--- config.mk ---
export PLATFORM = ihp-sg13g2
export DESIGN_NAME = mem_test_sequencer
export DESIGN_NICKNAME = d
export VERILOG_FILES = /design/src/rtl/mem_test_sequencer_pkg.sv /design/src/rtl/mem_test_sequencer_cycle_timer.sv /design/src/rtl/mem_test_sequencer.sv
export SDC_FILE = /design/constraint.sdc
export NUM_CORES = 1
export LEC_CHECK = 0
export BUFFER_PORTS_ARGS = -buffer_cell sg13g2_buf_2
export CELL_PAD_IN_SITES_DETAIL_PLACEMENT = 0
export CELL_PAD_IN_SITES_GLOBAL_PLACEMENT = 1
export CORE_MARGIN = 24
export CORE_UTILIZATION = 40
export DETAILED_ROUTE_END_ITERATION = 8
export GPL_TIMING_DRIVEN = 0
export PLACE_DENSITY = 0.84
export REMOVE_ABC_BUFFERS = 1
export SYNTH_ARGS = -nofsm -noshare
export SYNTH_HDL_FRONTEND = slang
export SYNTH_SLANG_ARGS = --single-unit
export TNS_END_PERCENT = 5
--- constraint.sdc ---
create_clock -name clk -period 1.74 [get_ports clk]
set_input_delay 0.087 -clock clk [delete_from_list [all_inputs] [get_ports clk]]
set_output_delay 0.087 -clock clk [all_outputs]
set_load 0.01 [all_outputs]
--- src/rtl/mem_test_sequencer_pkg.sv ---
// rtl/mem_test_sequencer_pkg.sv - state encoding shared by the memory test sequencer.
package mem_test_sequencer_pkg;

  localparam int STATE_W = 3;

  typedef enum logic [STATE_W-1:0] {
    ST_IDLE  = 3'd0,
    ST_LOAD  = 3'd1,
    ST_RUN   = 3'd2,
    ST_CHECK = 3'd3,
    ST_DONE  = 3'd4
  } state_e;

endpackage

--- src/rtl/mem_test_sequencer_cycle_timer.sv ---
// rtl/mem_test_sequencer_cycle_timer.sv - clearable up-counter with terminal-count flag at LIMIT-1.
module mem_test_sequencer_cycle_timer #(
  parameter int LIMIT = 1000
) (
  input  logic clk,
  input  logic reset,
  input  logic clear,
  input  logic enable,
  output logic tc
);

  localparam int TW = (LIMIT > 1) ? $clog2(LIMIT) : 1;

  logic [TW-1:0] count_q, count_d;

  always_comb begin
    count_d = count_q;
    if (clear)       count_d = '0;
    else if (enable) count_d = count_q + 1'b1;
  end

  always_ff @(posedge clk or negedge reset) begin
    if (!reset) count_q <= '0;
    else        count_q <= count_d;
  end

  assign tc = (count_q == TW'(LIMIT - 1));

endmodule

--- src/rtl/mem_test_sequencer.sv ---
// rtl/mem_test_sequencer.sv - preload/run/check sequencer for data memory; MEMTEST_FIRST_ERR_EN adds first-mismatch capture.
module mem_test_sequencer
  import mem_test_sequencer_pkg::*;
#(
  parameter int  DW        = 32,
  parameter int  AW        = 10,
  parameter int  NUM_WORDS = 10,
  parameter int  BASE_ADDR = 100,
  parameter int  TIMEOUT   = 1000,
  parameter int  ERRW      = 8,
  localparam int IW        = $clog2(NUM_WORDS + 1)
) (
  input  logic            clk,
  input  logic            reset,
  input  logic            start,
  output logic [IW-1:0]   vec_idx,
  input  logic [DW-1:0]   vec_init,
  input  logic [DW-1:0]   vec_exp,
  output logic            mem_own,
  output logic            mem_we,
  output logic [AW-1:0]   mem_addr,
  output logic [DW-1:0]   mem_wdata,
  input  logic [DW-1:0]   mem_rdata,
  output logic            cpu_reset,
  input  logic            cpu_done,
  output logic            busy,
  output logic            done,
  output logic            pass,
  output logic            timed_out,
  output logic [ERRW-1:0] err_count
`ifdef MEMTEST_FIRST_ERR_EN
  ,
  output logic [IW-1:0]   first_err_idx,
  output logic [DW-1:0]   first_err_got,
  output logic [DW-1:0]   first_err_exp
`endif
);

  state_e          state_q, state_d;
  logic [IW-1:0]   idx_q, idx_d;
  logic [ERRW-1:0] err_q, err_d;
  logic            to_q, to_d;
  logic [DW-1:0]   exp_q, exp_d;
  logic            pend_q, pend_d;
  logic            timer_tc, start_ok, mismatch;

  mem_test_sequencer_cycle_timer #(.LIMIT(TIMEOUT)) u_timer (
    .clk    (clk),
    .reset  (reset),
    .clear  (state_q != ST_RUN),
    .enable (state_q == ST_RUN),
    .tc     (timer_tc)
  );

  assign start_ok = start && (state_q == ST_IDLE || state_q == ST_DONE);
  // Read data returns one cycle after its address; exp_q travels alongside it.
  assign mismatch = pend_q && (mem_rdata != exp_q);

  always_comb begin
    state_d   = state_q;
    idx_d     = idx_q;
    err_d     = err_q;
    to_d      = to_q;
    exp_d     = exp_q;
    pend_d    = 1'b0;
    vec_idx   = '0;
    mem_own   = 1'b0;
    mem_we    = 1'b0;
    mem_addr  = '0;
    mem_wdata = '0;
    cpu_reset = 1'b0;
    busy      = 1'b0;
    done      = 1'b0;
    pass      = 1'b0;
    unique case (state_q)
      ST_LOAD: begin
        busy      = 1'b1;
        mem_own   = 1'b1;
        mem_we    = 1'b1;
        vec_idx   = idx_q;
        mem_addr  = AW'(BASE_ADDR) + AW'(idx_q);
        mem_wdata = vec_init;
        if (idx_q == IW'(NUM_WORDS - 1)) begin
          state_d = ST_RUN;
          idx_d   = '0;
        end else begin
          idx_d = idx_q + 1'b1;
        end
      end
      ST_RUN: begin
        busy      = 1'b1;
        cpu_reset = 1'b1;
        if (cpu_done) begin
          state_d = ST_CHECK;
        end else if (timer_tc) begin
          state_d = ST_CHECK;
          to_d    = 1'b1;
        end
      end
      ST_CHECK: begin
        busy     = 1'b1;
        mem_own  = 1'b1;
        vec_idx  = idx_q;
        mem_addr = AW'(BASE_ADDR) + AW'(idx_q);
        if (mismatch && err_q != '1) err_d = err_q + 1'b1;
        if (idx_q < IW'(NUM_WORDS)) begin
          exp_d  = vec_exp;
          pend_d = 1'b1;
          idx_d  = idx_q + 1'b1;
        end else begin
          state_d = ST_DONE;
        end
      end
      ST_DONE: begin
        done = 1'b1;
        pass = (err_q == '0) && !to_q;
      end
      default: ;
    endcase
    if (start_ok) begin
      state_d = ST_LOAD;
      idx_d   = '0;
      err_d   = '0;
      to_d    = 1'b0;
    end
  end

  always_ff @(posedge clk or negedge reset) begin
    if (!reset) begin
      state_q <= ST_IDLE;
      idx_q   <= '0;
      err_q   <= '0;
      to_q    <= 1'b0;
      exp_q   <= '0;
      pend_q  <= 1'b0;
    end else begin
      state_q <= state_d;
      idx_q   <= idx_d;
      err_q   <= err_d;
      to_q    <= to_d;
      exp_q   <= exp_d;
      pend_q  <= pend_d;
    end
  end

  assign timed_out = to_q;
  assign err_count = err_q;

`ifdef MEMTEST_FIRST_ERR_EN
  logic          fe_vld_q, fe_vld_d;
  logic [IW-1:0] fe_idx_q, fe_idx_d;
  logic [DW-1:0] fe_got_q, fe_got_d, fe_exp_q, fe_exp_d;

  always_comb begin
    fe_vld_d = fe_vld_q;
    fe_idx_d = fe_idx_q;
    fe_got_d = fe_got_q;
    fe_exp_d = fe_exp_q;
    if (start_ok) begin
      fe_vld_d = 1'b0;
      fe_idx_d = '0;
      fe_got_d = '0;
      fe_exp_d = '0;
    end else if (state_q == ST_CHECK && mismatch && !fe_vld_q) begin
      fe_vld_d = 1'b1;
      fe_idx_d = idx_q - 1'b1;
      fe_got_d = mem_rdata;
      fe_exp_d = exp_q;
    end
  end

  always_ff @(posedge clk or negedge reset) begin
    if (!reset) begin
      fe_vld_q <= 1'b0;
      fe_idx_q <= '0;
      fe_got_q <= '0;
      fe_exp_q <= '0;
    end else begin
      fe_vld_q <= fe_vld_d;
      fe_idx_q <= fe_idx_d;
      fe_got_q <= fe_got_d;
      fe_exp_q <= fe_exp_d;
    end
  end

  assign first_err_idx = fe_idx_q;
  assign first_err_got = fe_got_q;
  assign first_err_exp = fe_exp_q;
`endif

endmodule
--- ihp-sg13g2_excerpts/config.mk ---
# Excerpt of ihp-sg13g2/config.mk
# The design's config.mk overrides what is set with ?=.
export DONT_USE_CELLS += \
sg13g2_lgcp_1 \
sg13g2_sighold \
sg13g2_slgcp_1 \
sg13g2_dfrbp_2
export IO_PLACER_V ?= Metal2
export IO_PLACER_H ?= Metal3
export MIN_ROUTING_LAYER    ?= Metal2
export MAX_ROUTING_LAYER    ?= Metal5
--- ihp-sg13g2_excerpts/tech.lef ---
# Excerpt of ihp-sg13g2/lef/sg13g2_tech.lef
LAYER Metal1
  TYPE ROUTING ;
  DIRECTION HORIZONTAL ;
  PITCH 0.42 ;
  WIDTH 0.16 ;
END Metal1
LAYER Metal2
  TYPE ROUTING ;
  DIRECTION VERTICAL ;
  PITCH 0.48 ;
  WIDTH 0.20 ;
END Metal2
LAYER Metal3
  TYPE ROUTING ;
  DIRECTION HORIZONTAL ;
  PITCH 0.42 ;
  WIDTH 0.20 ;
END Metal3
LAYER Metal4
  TYPE ROUTING ;
  DIRECTION VERTICAL ;
  PITCH 0.48 ;
  WIDTH 0.20 ;
END Metal4
LAYER Metal5
  TYPE ROUTING ;
  DIRECTION HORIZONTAL ;
  PITCH 0.42 ;
  WIDTH 0.20 ;
END Metal5
# Excerpt of ihp-sg13g2/lef/sg13g2_stdcell.lef
SITE CoreSite
  CLASS CORE ;
  SIZE 0.48 BY 3.78 ;
END CoreSite
--- ihp-sg13g2_excerpts/setRC.tcl ---
# Excerpt of ihp-sg13g2/setRC.tcl
# kohm/um and pF/um, for estimates until the routed wires are extracted.
set_layer_rc -layer Metal2 -resistance 2.53519E-03 -capacitance 1.69121E-04
set_layer_rc -layer Metal3 -resistance 1.54329E-03 -capacitance 1.82832E-04
set_layer_rc -layer Metal4 -resistance 6.31424E-04 -capacitance 1.66454E-04
set_layer_rc -layer Metal5 -resistance 6.84051E-04 -capacitance 8.57431E-05
set_wire_rc -signal -resistance 2.07259E-03 -capacitance 1.73072E-04
set_wire_rc -clock -resistance 2.48603E-03 -capacitance 1.44812E-04
--- ihp-sg13g2_excerpts/cells.lib ---
/* Parts of the Liberty data used for synthesis and timing (excerpt, values as in the source). It
   holds, for a selection of cell families, the type with the most instances after synthesis. It
   also covers part of the worst setup path after synthesis. Delay tables are given for some arcs of
   that path. Where several tables fit an arc's edges, the slowest sets its delay; tables that set
   no delay on this path are left out. Everything else is left out. */
/* ihp-sg13g2/lib/sg13g2_stdcell_typ_1p20V_25C.lib */
library (sg13g2_stdcell_typ_1p20V_25C) {
  delay_model : table_lookup;
  capacitive_load_unit (1,pf);
  leakage_power_unit : "1pW";
  time_unit : "1ns";
  voltage_unit : "1V";
  input_threshold_pct_fall : 50;
  input_threshold_pct_rise : 50;
  nom_temperature : 25;
  nom_voltage : 1.2;
  output_threshold_pct_fall : 50;
  output_threshold_pct_rise : 50;
  slew_lower_threshold_pct_fall : 20;
  slew_lower_threshold_pct_rise : 20;
  slew_upper_threshold_pct_fall : 80;
  slew_upper_threshold_pct_rise : 80;
  operating_conditions (sg13g2_stdcell_typ_1p20V_25C) {
    process : 1;
    temperature : 25;
    voltage : 1.2;
  }
  lu_table_template (TIMING_DELAY_7x7ds1) {
    variable_1 : input_net_transition;
    variable_2 : total_output_net_capacitance;
  }
  cell (sg13g2_and2_1) {
    area : 9.072;
    cell_leakage_power : 137.61;
    pin (X) {
      direction : "output";
      function : "(A*B)";
    }
    pin (A) {
      direction : "input";
      capacitance : 0.00254256;
      rise_capacitance : 0.00254437;
      fall_capacitance : 0.00254074;
    }
    pin (B) {
      direction : "input";
      capacitance : 0.00253612;
      rise_capacitance : 0.0025895;
      fall_capacitance : 0.00248274;
    }
  }
  cell (sg13g2_dfrbpq_1) {
    area : 48.9888;
    cell_leakage_power : 510.516;
    pin (Q) {
      direction : "output";
      function : "IQ";
    }
    pin (CLK) {
      direction : "input";
      capacitance : 0.00276968;
      rise_capacitance : 0.00296935;
      fall_capacitance : 0.00253673;
    }
    pin (D) {
      direction : "input";
      capacitance : 0.00141962;
      rise_capacitance : 0.00140953;
      fall_capacitance : 0.00142972;
    }
    pin (RESET_B) {
      direction : "input";
      capacitance : 0.00508666;
      rise_capacitance : 0.00509659;
      fall_capacitance : 0.00507838;
    }
    ff (IQ,IQN) {
      clear : "RESET_B'";
      clocked_on : "CLK";
      next_state : "D";
    }
  }
  cell (sg13g2_mux2_1) {
    area : 18.144;
    cell_leakage_power : 246.339;
    pin (X) {
      direction : "output";
      function : "(!S*A0)+(S*A1)";
    }
    pin (A0) {
      direction : "input";
      capacitance : 0.00278055;
      rise_capacitance : 0.00282301;
      fall_capacitance : 0.00273808;
    }
    pin (A1) {
      direction : "input";
      capacitance : 0.00288461;
      rise_capacitance : 0.0029269;
      fall_capacitance : 0.00284232;
    }
    pin (S) {
      direction : "input";
      capacitance : 0.00505031;
      rise_capacitance : 0.00509659;
      fall_capacitance : 0.00500403;
    }
  }
  cell (sg13g2_nand4_1) {
    area : 10.8864;
    pin (Y) {
      direction : "output";
      function : "!(A*B*C*D)";
      timing () {
        related_pin : "C";
        timing_sense : negative_unate;
        timing_type : combinational;
        cell_fall (TIMING_DELAY_7x7ds1) {
          index_1 ("0.0186, 0.0966, 0.174, 0.3294, 0.6408, 1.263, 2.5074");
          index_2 ("0.001, 0.0234, 0.039, 0.0648, 0.108, 0.18, 0.3");
          values ( \
            "0.0791897, 0.257114, 0.379621, 0.581898, 0.920276, 1.48483, 2.42468", \
            "0.10484, 0.287102, 0.410026, 0.612881, 0.951772, 1.51633, 2.45636", \
            "0.122763, 0.31317, 0.436788, 0.639716, 0.978718, 1.5433, 2.48382", \
            "0.149237, 0.359991, 0.487556, 0.692292, 1.03187, 1.59691, 2.53813", \
            "0.184844, 0.43981, 0.57861, 0.793643, 1.13878, 1.70466, 2.64554", \
            "0.231357, 0.56474, 0.728882, 0.968928, 1.3381, 1.91894, 2.86522", \
            "0.305536, 0.750595, 0.96008, 1.24848, 1.67121, 2.30329, 3.28792" \
          );
        }
      }
    }
    pin (A) {
      direction : "input";
      capacitance : 0.00287103;
      rise_capacitance : 0.00290247;
      fall_capacitance : 0.00283958;
    }
    pin (B) {
      direction : "input";
      capacitance : 0.00301034;
      rise_capacitance : 0.00310698;
      fall_capacitance : 0.00291369;
    }
    pin (C) {
      direction : "input";
      capacitance : 0.00302907;
      rise_capacitance : 0.00313842;
      fall_capacitance : 0.00291972;
    }
    pin (D) {
      direction : "input";
      capacitance : 0.00299934;
      rise_capacitance : 0.00312127;
      fall_capacitance : 0.00287742;
    }
  }
  cell (sg13g2_nor3_1) {
    area : 9.072;
    pin (Y) {
      direction : "output";
      function : "!(A+B+C)";
      timing () {
        related_pin : "A";
        timing_sense : negative_unate;
        timing_type : combinational;
        cell_rise (TIMING_DELAY_7x7ds1) {
          index_1 ("0.0186, 0.0966, 0.174, 0.3294, 0.6408, 1.263, 2.5074");
          index_2 ("0.001, 0.0234, 0.039, 0.0648, 0.108, 0.18, 0.3");
          values ( \
            "0.0767666, 0.275602, 0.412142, 0.637529, 1.01487, 1.64369, 2.69153", \
            "0.10234, 0.302984, 0.439952, 0.666129, 1.04405, 1.67329, 2.72087", \
            "0.117871, 0.324683, 0.461865, 0.68812, 1.06613, 1.6956, 2.74491", \
            "0.138629, 0.36402, 0.503558, 0.730314, 1.10864, 1.73853, 2.78774", \
            "0.162883, 0.429912, 0.579687, 0.813857, 1.19485, 1.82446, 2.87327", \
            "0.189889, 0.530382, 0.701577, 0.958264, 1.3575, 1.99605, 3.04455", \
            "0.23146, 0.67351, 0.885641, 1.18532, 1.63072, 2.31122, 3.38852" \
          );
        }
      }
    }
    pin (A) {
      direction : "input";
      capacitance : 0.00301098;
      rise_capacitance : 0.00297013;
      fall_capacitance : 0.00305182;
    }
    pin (B) {
      direction : "input";
      capacitance : 0.00302226;
      rise_capacitance : 0.00301265;
      fall_capacitance : 0.00303188;
    }
    pin (C) {
      direction : "input";
      capacitance : 0.00289876;
      rise_capacitance : 0.00297618;
      fall_capacitance : 0.00282134;
    }
  }
  cell (sg13g2_o21ai_1) {
    area : 9.072;
    pin (Y) {
      direction : "output";
      function : "!((A1+A2)*B1)";
      timing () {
        related_pin : "B1";
        timing_sense : negative_unate;
        timing_type : combinational;
        when : "(!A1 * A2)";
        cell_rise (TIMING_DELAY_7x7ds1) {
          index_1 ("0.0186, 0.0966, 0.174, 0.3294, 0.6408, 1.263, 2.5074");
          index_2 ("0.001, 0.0234, 0.039, 0.0648, 0.108, 0.18, 0.3");
          values ( \
            "0.0262113, 0.103863, 0.156151, 0.242507, 0.386914, 0.627693, 1.0289", \
            "0.049992, 0.147256, 0.200681, 0.287231, 0.43188, 0.672791, 1.0747", \
            "0.0625123, 0.18345, 0.241251, 0.329751, 0.474512, 0.715363, 1.11694", \
            "0.0802571, 0.241576, 0.311932, 0.411152, 0.56194, 0.803997, 1.20556", \
            "0.103777, 0.328262, 0.421662, 0.547293, 0.722422, 0.979961, 1.38616", \
            "0.13537, 0.446501, 0.576663, 0.744918, 0.972709, 1.28196, 1.72688", \
            "0.176977, 0.604649, 0.788552, 1.02673, 1.33513, 1.7471, 2.29607" \
          );
        }
      }
    }
    pin (A1) {
      direction : "input";
      capacitance : 0.00337155;
      rise_capacitance : 0.00346418;
      fall_capacitance : 0.00327892;
    }
    pin (A2) {
      direction : "input";
      capacitance : 0.0033406;
      rise_capacitance : 0.00352754;
      fall_capacitance : 0.00315366;
    }
    pin (B1) {
      direction : "input";
      capacitance : 0.00320963;
      rise_capacitance : 0.00329962;
      fall_capacitance : 0.00311964;
    }
  }
}
After elaboration in Yosys (flattened, before gate mapping) --
Index checks and enable logic that the tools add are counted.
Storage, ports and cells: register bits 59, input port bits 100, output and inout port bits 61, logic and storage cells 78
Operators by class: add/sub/neg operators 4, magnitude comparators 1, equal/unequal tests 14, multiplexer cells 30, reductions and logical operators 22
Operators with widths (count):
- $mux 32 | 1
- $mux 8 | 4
- $ne 32x32->1 | 1
- $mux 10 | 2
- $mux 4 | 4
- $mux 3 | 5
- $mux 1 | 12
- $add 10x1->10 const B | 1
- $eq 10x10->1 const B | 1
- $reduce_bool 2->1 | 5
- $ne 3x3->1 const B | 3
- $pmux 3 s3 | 1
- $add 7x4->8 const A | 1
- $add 8x1->8 const B | 1
- $logic_not 8->1 | 1
- $ne 8x8->1 const B | 1
- $pmux 4 s2 | 1
- $eq 3x2->1 const B | 2
- $reduce_and 2->1 | 3
- $add 4x1->4 const B | 1
- $eq 4x4->1 const B | 1
- $logic_and 1x1->1 | 4
- $lt 4x4->1 const B | 1
- $ne 4x4->1 const B | 1
- 13 further kinds | 13

Longest topological paths before layout --
depth after elaboration 6, gate-level depth with buffers 7

Hierarchy --
A second synthesis with hierarchy kept.
Second synthesis, totals: cells, all modules 340, area, all modules 6054.6 µm²
By module, submodules not included:
- mem_test_sequencer | instances 1, cells each 287, area each 5123.8 µm², seq. area each 2400.5 µm²
- mem_test_sequencer_cycle_timer | instances 1, cells each 53, area each 930.8 µm², seq. area each 489.9 µm²

Worst setup path after synthesis --
OpenSTA, ideal clock, no wires.
kind reg2reg, start point register err_q[2] (netlist: err_count[2]), end point register err_q[2] (netlist: err_count[2]), library setup time 122 ps, arrival 987 ps, path slack 631 ps, cell stages (with the launch flop) 6, path buffers 0, cells stage by stage dfrbpq_1 nand4_1 nor3_1 nor4_1 o21ai_1 mux2_1
On the way: longest elaborated chain between the ends 4
Ends and longest elaborated chain:
- from (decl) | RTL line mem_test_sequencer.sv:41 | logic [ERRW-1:0] err_q, err_d;
- from (signal assigned) | RTL line mem_test_sequencer.sv:139 | err_q <= err_d;
- $add 8x1->8 or $ne 8x8->1 (tied branches) | RTL line mem_test_sequencer.sv:105 | if (mismatch && err_q != '1) err_d = err_q + 1'b1;
- $mux 8 or $logic_and 1x1->1 (tied branches) | RTL line mem_test_sequencer.sv:105
- $mux 8 or $reduce_bool 2->1 (tied branches)
- $mux 8 or $reduce_and 2->1 (tied branches)
Parallel ways exist; a longest one is shown, timed or not. The select of a mux whose other input is x is not followed. A chain may end at the register's enable or synchronous reset.

Final worst setup path --
start point register state_q[0], end point output mem_wdata[18]
On the way: longest elaborated chain between the ends 2
Ends and longest elaborated chain:
- from (decl) | RTL line mem_test_sequencer.sv:39 | state_e state_q, state_d;
- from (signal assigned) | RTL line mem_test_sequencer.sv:137 | state_q <= state_d;
- $eq 3x1->1 | RTL line mem_test_sequencer.sv:75 | unique case (state_q)
- $mux 32 | RTL line mem_test_sequencer.sv:75
- to (decl) | RTL line mem_test_sequencer.sv:22 | output logic [DW-1:0] mem_wdata,
Every way passes these cells.

Cells and area after synthesis, for the excerpt's cell types --
Cells by type:
- dfrbpq_1 | count 59, area of all instances 2890.3 µm²
- and2_1 | count 46, area of all instances 417.3 µm²
- mux2_1 | count 39, area of all instances 707.6 µm²
- o21ai_1 | count 12, area of all instances 108.9 µm²
- nand4_1 | count 6, area of all instances 65.3 µm²
- nor3_1 | count 6, area of all instances 54.4 µm²
- types not in the excerpt (22) | count 168, area of all instances 1709.2 µm²
- total | count 336, area of all instances 5953.0 µm²

Worst setup path after synthesis, arc by arc --
OpenSTA, ideal clock, no wires.
Launch: kind reg2reg, launch clock arrival 0.0000 ns
Arcs:
- dfrbpq_1 | pins CLK to Q, edges rise to rise, slew at the input 0.0000 ns, load 0.0222 pF, cell delay 0.2089 ns, output arrival 0.2089 ns
- nand4_1 | pins C to Y, edges rise to fall, slew at the input 0.0984 ns, load 0.0152 pF, cell delay 0.2211 ns, output arrival 0.4299 ns
- nor3_1 | pins A to Y, edges fall to rise, slew at the input 0.2035 ns, load 0.0148 pF, cell delay 0.2518 ns, output arrival 0.6818 ns
- nor4_1 | pins D to Y, edges rise to fall, slew at the input 0.2285 ns, load 0.0031 pF, cell delay 0.0808 ns, output arrival 0.7625 ns
- o21ai_1 | pins B1 to Y, edges fall to rise, slew at the input 0.0578 ns, load 0.0051 pF, cell delay 0.0542 ns, output arrival 0.8167 ns
- mux2_1 | pins S to X, edges rise to fall, slew at the input 0.0903 ns, load 0.0014 pF, cell delay 0.1706 ns, output arrival 0.9872 ns
At the end point: arrival 0.9872 ns, required time 1.6182 ns, path slack 0.6310 ns

==> impl_metrics.toml <==
[drt]
vias = 2989
drtIter0Drc = 80
metal3_length_um = 7740
avgViaCountPerCell = 5.38
routedWlPerCell_um = 27.8
metal2Wirelength_um = 7540
dr.pass1.iters = 4
wl_metal4_um = 146
drc = 0
wirelength_um = 15400
ant_nets = 0

[timing]
finalCriticalPeriod_ns = 1.62
slew-limit-headroom_pct = 81.9
timing.clock.skew_ns = 0.00285
drv_fanout = 1
post-route-period-util_pct = 93.0
setup_viol = 0
tightest_slew_ns = 0.455
finalHoldViolations = 0
maxSlewViolCount = 0
max_freq_ghz = 0.618
fin_setup_tns_ns = 0

[place]
place.gp.congestion = 0.640
port_buffers = 157
dp_hpwl_um = 12400

[clocking]
clkLatencyLatePin_ns = 0.33
htreeDepth = 4
cts_inserted_buffers = 17
tritoncts = "built"
clk_pin_slew_worst_paths_ns = 0.03
clock-root-buffer = "buf_4"
cts.sinks = 59
ctsLongestPathBuffers = 2

[finish]
multiInputGateArea_sq_um = 2780
antenna_cells = 0
nNetsFinal = 653
final-seq-area_sq_um = 2890
synthToLayoutAreaGrowth_pct = 41.1
final.fill_count = 751
fin_util_pct = 58.8
drive_above_1_share_pct = 32.9

[run]
max_cap_violations = 0

[power]
p_seq_share_pct = 47.6
p_switching_mw = 1.48
ir_drop_mv = 10.3
p_sw_share_pct = 25.6
power.internal_mw = 4.31
clkPwrFrac_pct = 18.6
powerDensity_nw_per_um2 = 690
p_leak_nw = 432
p_comb_share_pct = 33.7

[grt]
grt_first_pass_wirelength_um = 23300
grt_max_degree = 17
grt_pass1_vias = 3248
overflow = 0
antenna_found_initial = 0
grt_usage_pct = 7.30

[worst_hold_path]
hold_path.class = "input pin to flip-flop"
min-delay-start = "cpu_done"
holdPathEnd = "timed_out"
hold_depth = 5

[status]
violations = "fanout limit"
outcome = "finished, violations left"

[worst_setup_path]
arrival_ns = 1.53
critPathMaxStageDelay_ns = 0.21
regToRegSetupSlack_ns = 0.19
crit_path_start_kind = "flip-flop"
reg2reg_to = "err_count[0]"
required_ns = 1.65
path_cells = "nor2b_2, buf_4, buf_4, and2_1, buf_1, buf_2, buf_2, and2_1, buf_2"
path_common_cell = "buf_2"
worst_path_max_delay_cell = "dfrbpq_2"
r2r_start = "exp_q[31]"
cp-end-kind = "primary output"
reg2reg_depth = 5
worstPathMaxFanout = 8
crit_type = "flip-flop to primary output"

[floorplanning]
die_y_um = 170
core_sq_um = 14300
dieArea_sq_um = 28900
initial_core_util_pct = 41.7
rows = 31
die_w_um = 170
io_pins = 161
nWellTaps = 0

[logic_synthesis]
syn_area_sq_um = 5950
ys_types = 28
yosysSeqAreaShare_pct = 48.6
syn_inst = 336
ys_seq_elements = 59
avgSynthCellArea_sq_um = 17.7
ys_warn_count = 1
## worst max-delay path, delay by kind of cell (launching register included)
kind | cells | cell delay, ns
buf+inv | 6 | 0.67
simple gates | 3 | 0.31
flops | 1 | 0.21
## cells by family (layout without fill, tap and decap cells)
family,Yosys count,in the layout,synth area share (%)
xor gates and xnor gates,44,44,10.7
other,1,3,0.122
and+or+nand+nor,132,132,20.3
AOI/OAI and AO/OA,22,22,3.81
DFF,59,59,48.6
buffers and inverters,39,257,4.57
muxes,39,39,11.9
## per-layer routing
metal	vias to the layer above	part of all wire, %	track usage (%)
Metal3	29	50	13.0
Metal4	0	0.95	0
Metal2	1349	49	16.6
Metal5	-	0	0
Metal1	1611	-	-
## area by class of cell
class                           count  area share, %
Sequential cell                    59           34.4
Multi-Input combinational cell    237           33.1
Tie cell                            3          0.259
Inverter                           15          0.972
Clock buffer                       17           4.67
Timing Repair Buffer              220           26.2
Clock inverter                      5          0.324
## sequential cells by signal (all words and copies together) (netlist names)
| name | count |
|---|---|
| timed_out | 1 |
| pend_q | 1 |
| state_q | 3 |
| idx_q | 4 |
| u_timer.count_q | 10 |
| exp_q | 32 |
| err_count | 8 |
## synth_stat cells, drive strengths merged
master  number  area share [%]
a21o         3            0.64
a21oi        4            0.61
a221oi       3            0.73
and2        46             7.0
and3         4            0.85
and4         4            0.98
buf         24             3.2
dfrbpq      59              49
inv         15             1.4
mux2        39              12
nand2       13             1.6
nand2b       1            0.15
nand3       12             1.8
nand3b       1            0.21
nand4        6             1.1
nor2        24             2.9
nor2b        2            0.37
nor3         6            0.91
nor4        12             2.2
o21ai       12             1.8
or2          1            0.15
tielo        1            0.12
xnor2        5             1.2
xor2        39             9.5
## power groups by stage
| stage | logic [mW] | registers [mW] | clock network [mW] |
|---|---|---|---|
| after CTS | 1.95 | 2.76 | 1.11 |
| after detailed placement | 1.89 | 2.77 | 0 |
| after floorplan | 1.18 | 2.72 | 0 |
| after global routing | 2.14 | 2.81 | 1.16 |
| final | 1.95 | 2.76 | 1.08 |
| after global placement | 1.76 | 2.78 | 0 |
## worst max path at each step
stage	startpoint	end	depth (start not counted)
4_1_cts	state_q[0]	mem_wdata[10]	9
3_5_place_dp	state_q[0]	exp_q[31]	7
3_3_place_gp	state_q[0]	state_q[0]	5
5_1_grt	state_q[0]	mem_wdata[30]	9
2_1_floorplan	state_q[0]	state_q[0]	5
6_report	state_q[0]	mem_wdata[18]	9
## repair_timing
item,in CTS,in global routing
resized for setup,5,3
pin swaps,0,0
hold buffers,33,0
endpoints found under the hold margin,34,0
setup buffers,1,0
setup endpoints to repair,41,31
## cells in the final DEF (no fill, tap or decap)
master | netlist | layout
nor3_1 | 6 | 6
a221oi_1 | 3 | 3
nand2_2 | 1 | 1
and2_1 | 46 | 46
and3_2 | 1 | 1
nand2_1 | 12 | 12
dlygate4sd3_1 | 0 | 33
nand3_1 | 12 | 12
nor2b_1 | 1 | 1
nor2_1 | 24 | 24
nand3b_1 | 1 | 1
nand4_1 | 6 | 6
inv_1 | 15 | 20
or2_1 | 1 | 1
buf_1 | 15 | 25
a21o_1 | 3 | 3
dfrbpq_1 | 59 | 58
o21ai_1 | 12 | 12
a21oi_1 | 4 | 4
and3_1 | 3 | 3
mux2_1 | 39 | 39
nand2b_1 | 1 | 1
dfrbpq_2 | 0 | 1
nor4_1 | 12 | 12
and4_1 | 4 | 4
xor2_1 | 39 | 39
tielo | 1 | 3
xnor2_1 | 5 | 5
nor2b_2 | 1 | 1
buf_2 | 9 | 160
buf_4 | 0 | 3
buf_8 | 0 | 16
## stage by stage
stage                     total power [mW]  instances  cell area [sq um]  hold slack, ns  setup slack [ns]
after CTS                             5.82        556               8390          0.0516            0.0437
after detailed placement              4.66        500               7410           0.274           -0.0479
after global routing                  6.11        556               8400          0.0666          -0.00142
final                                 5.79        556               8400          0.0665             0.122
after global placement                4.54        471               7200           0.268            -0.233
after floorplan                       3.91        314               5780           0.168            0.0728
Note: power is estimated with default switching activity, not from simulation.
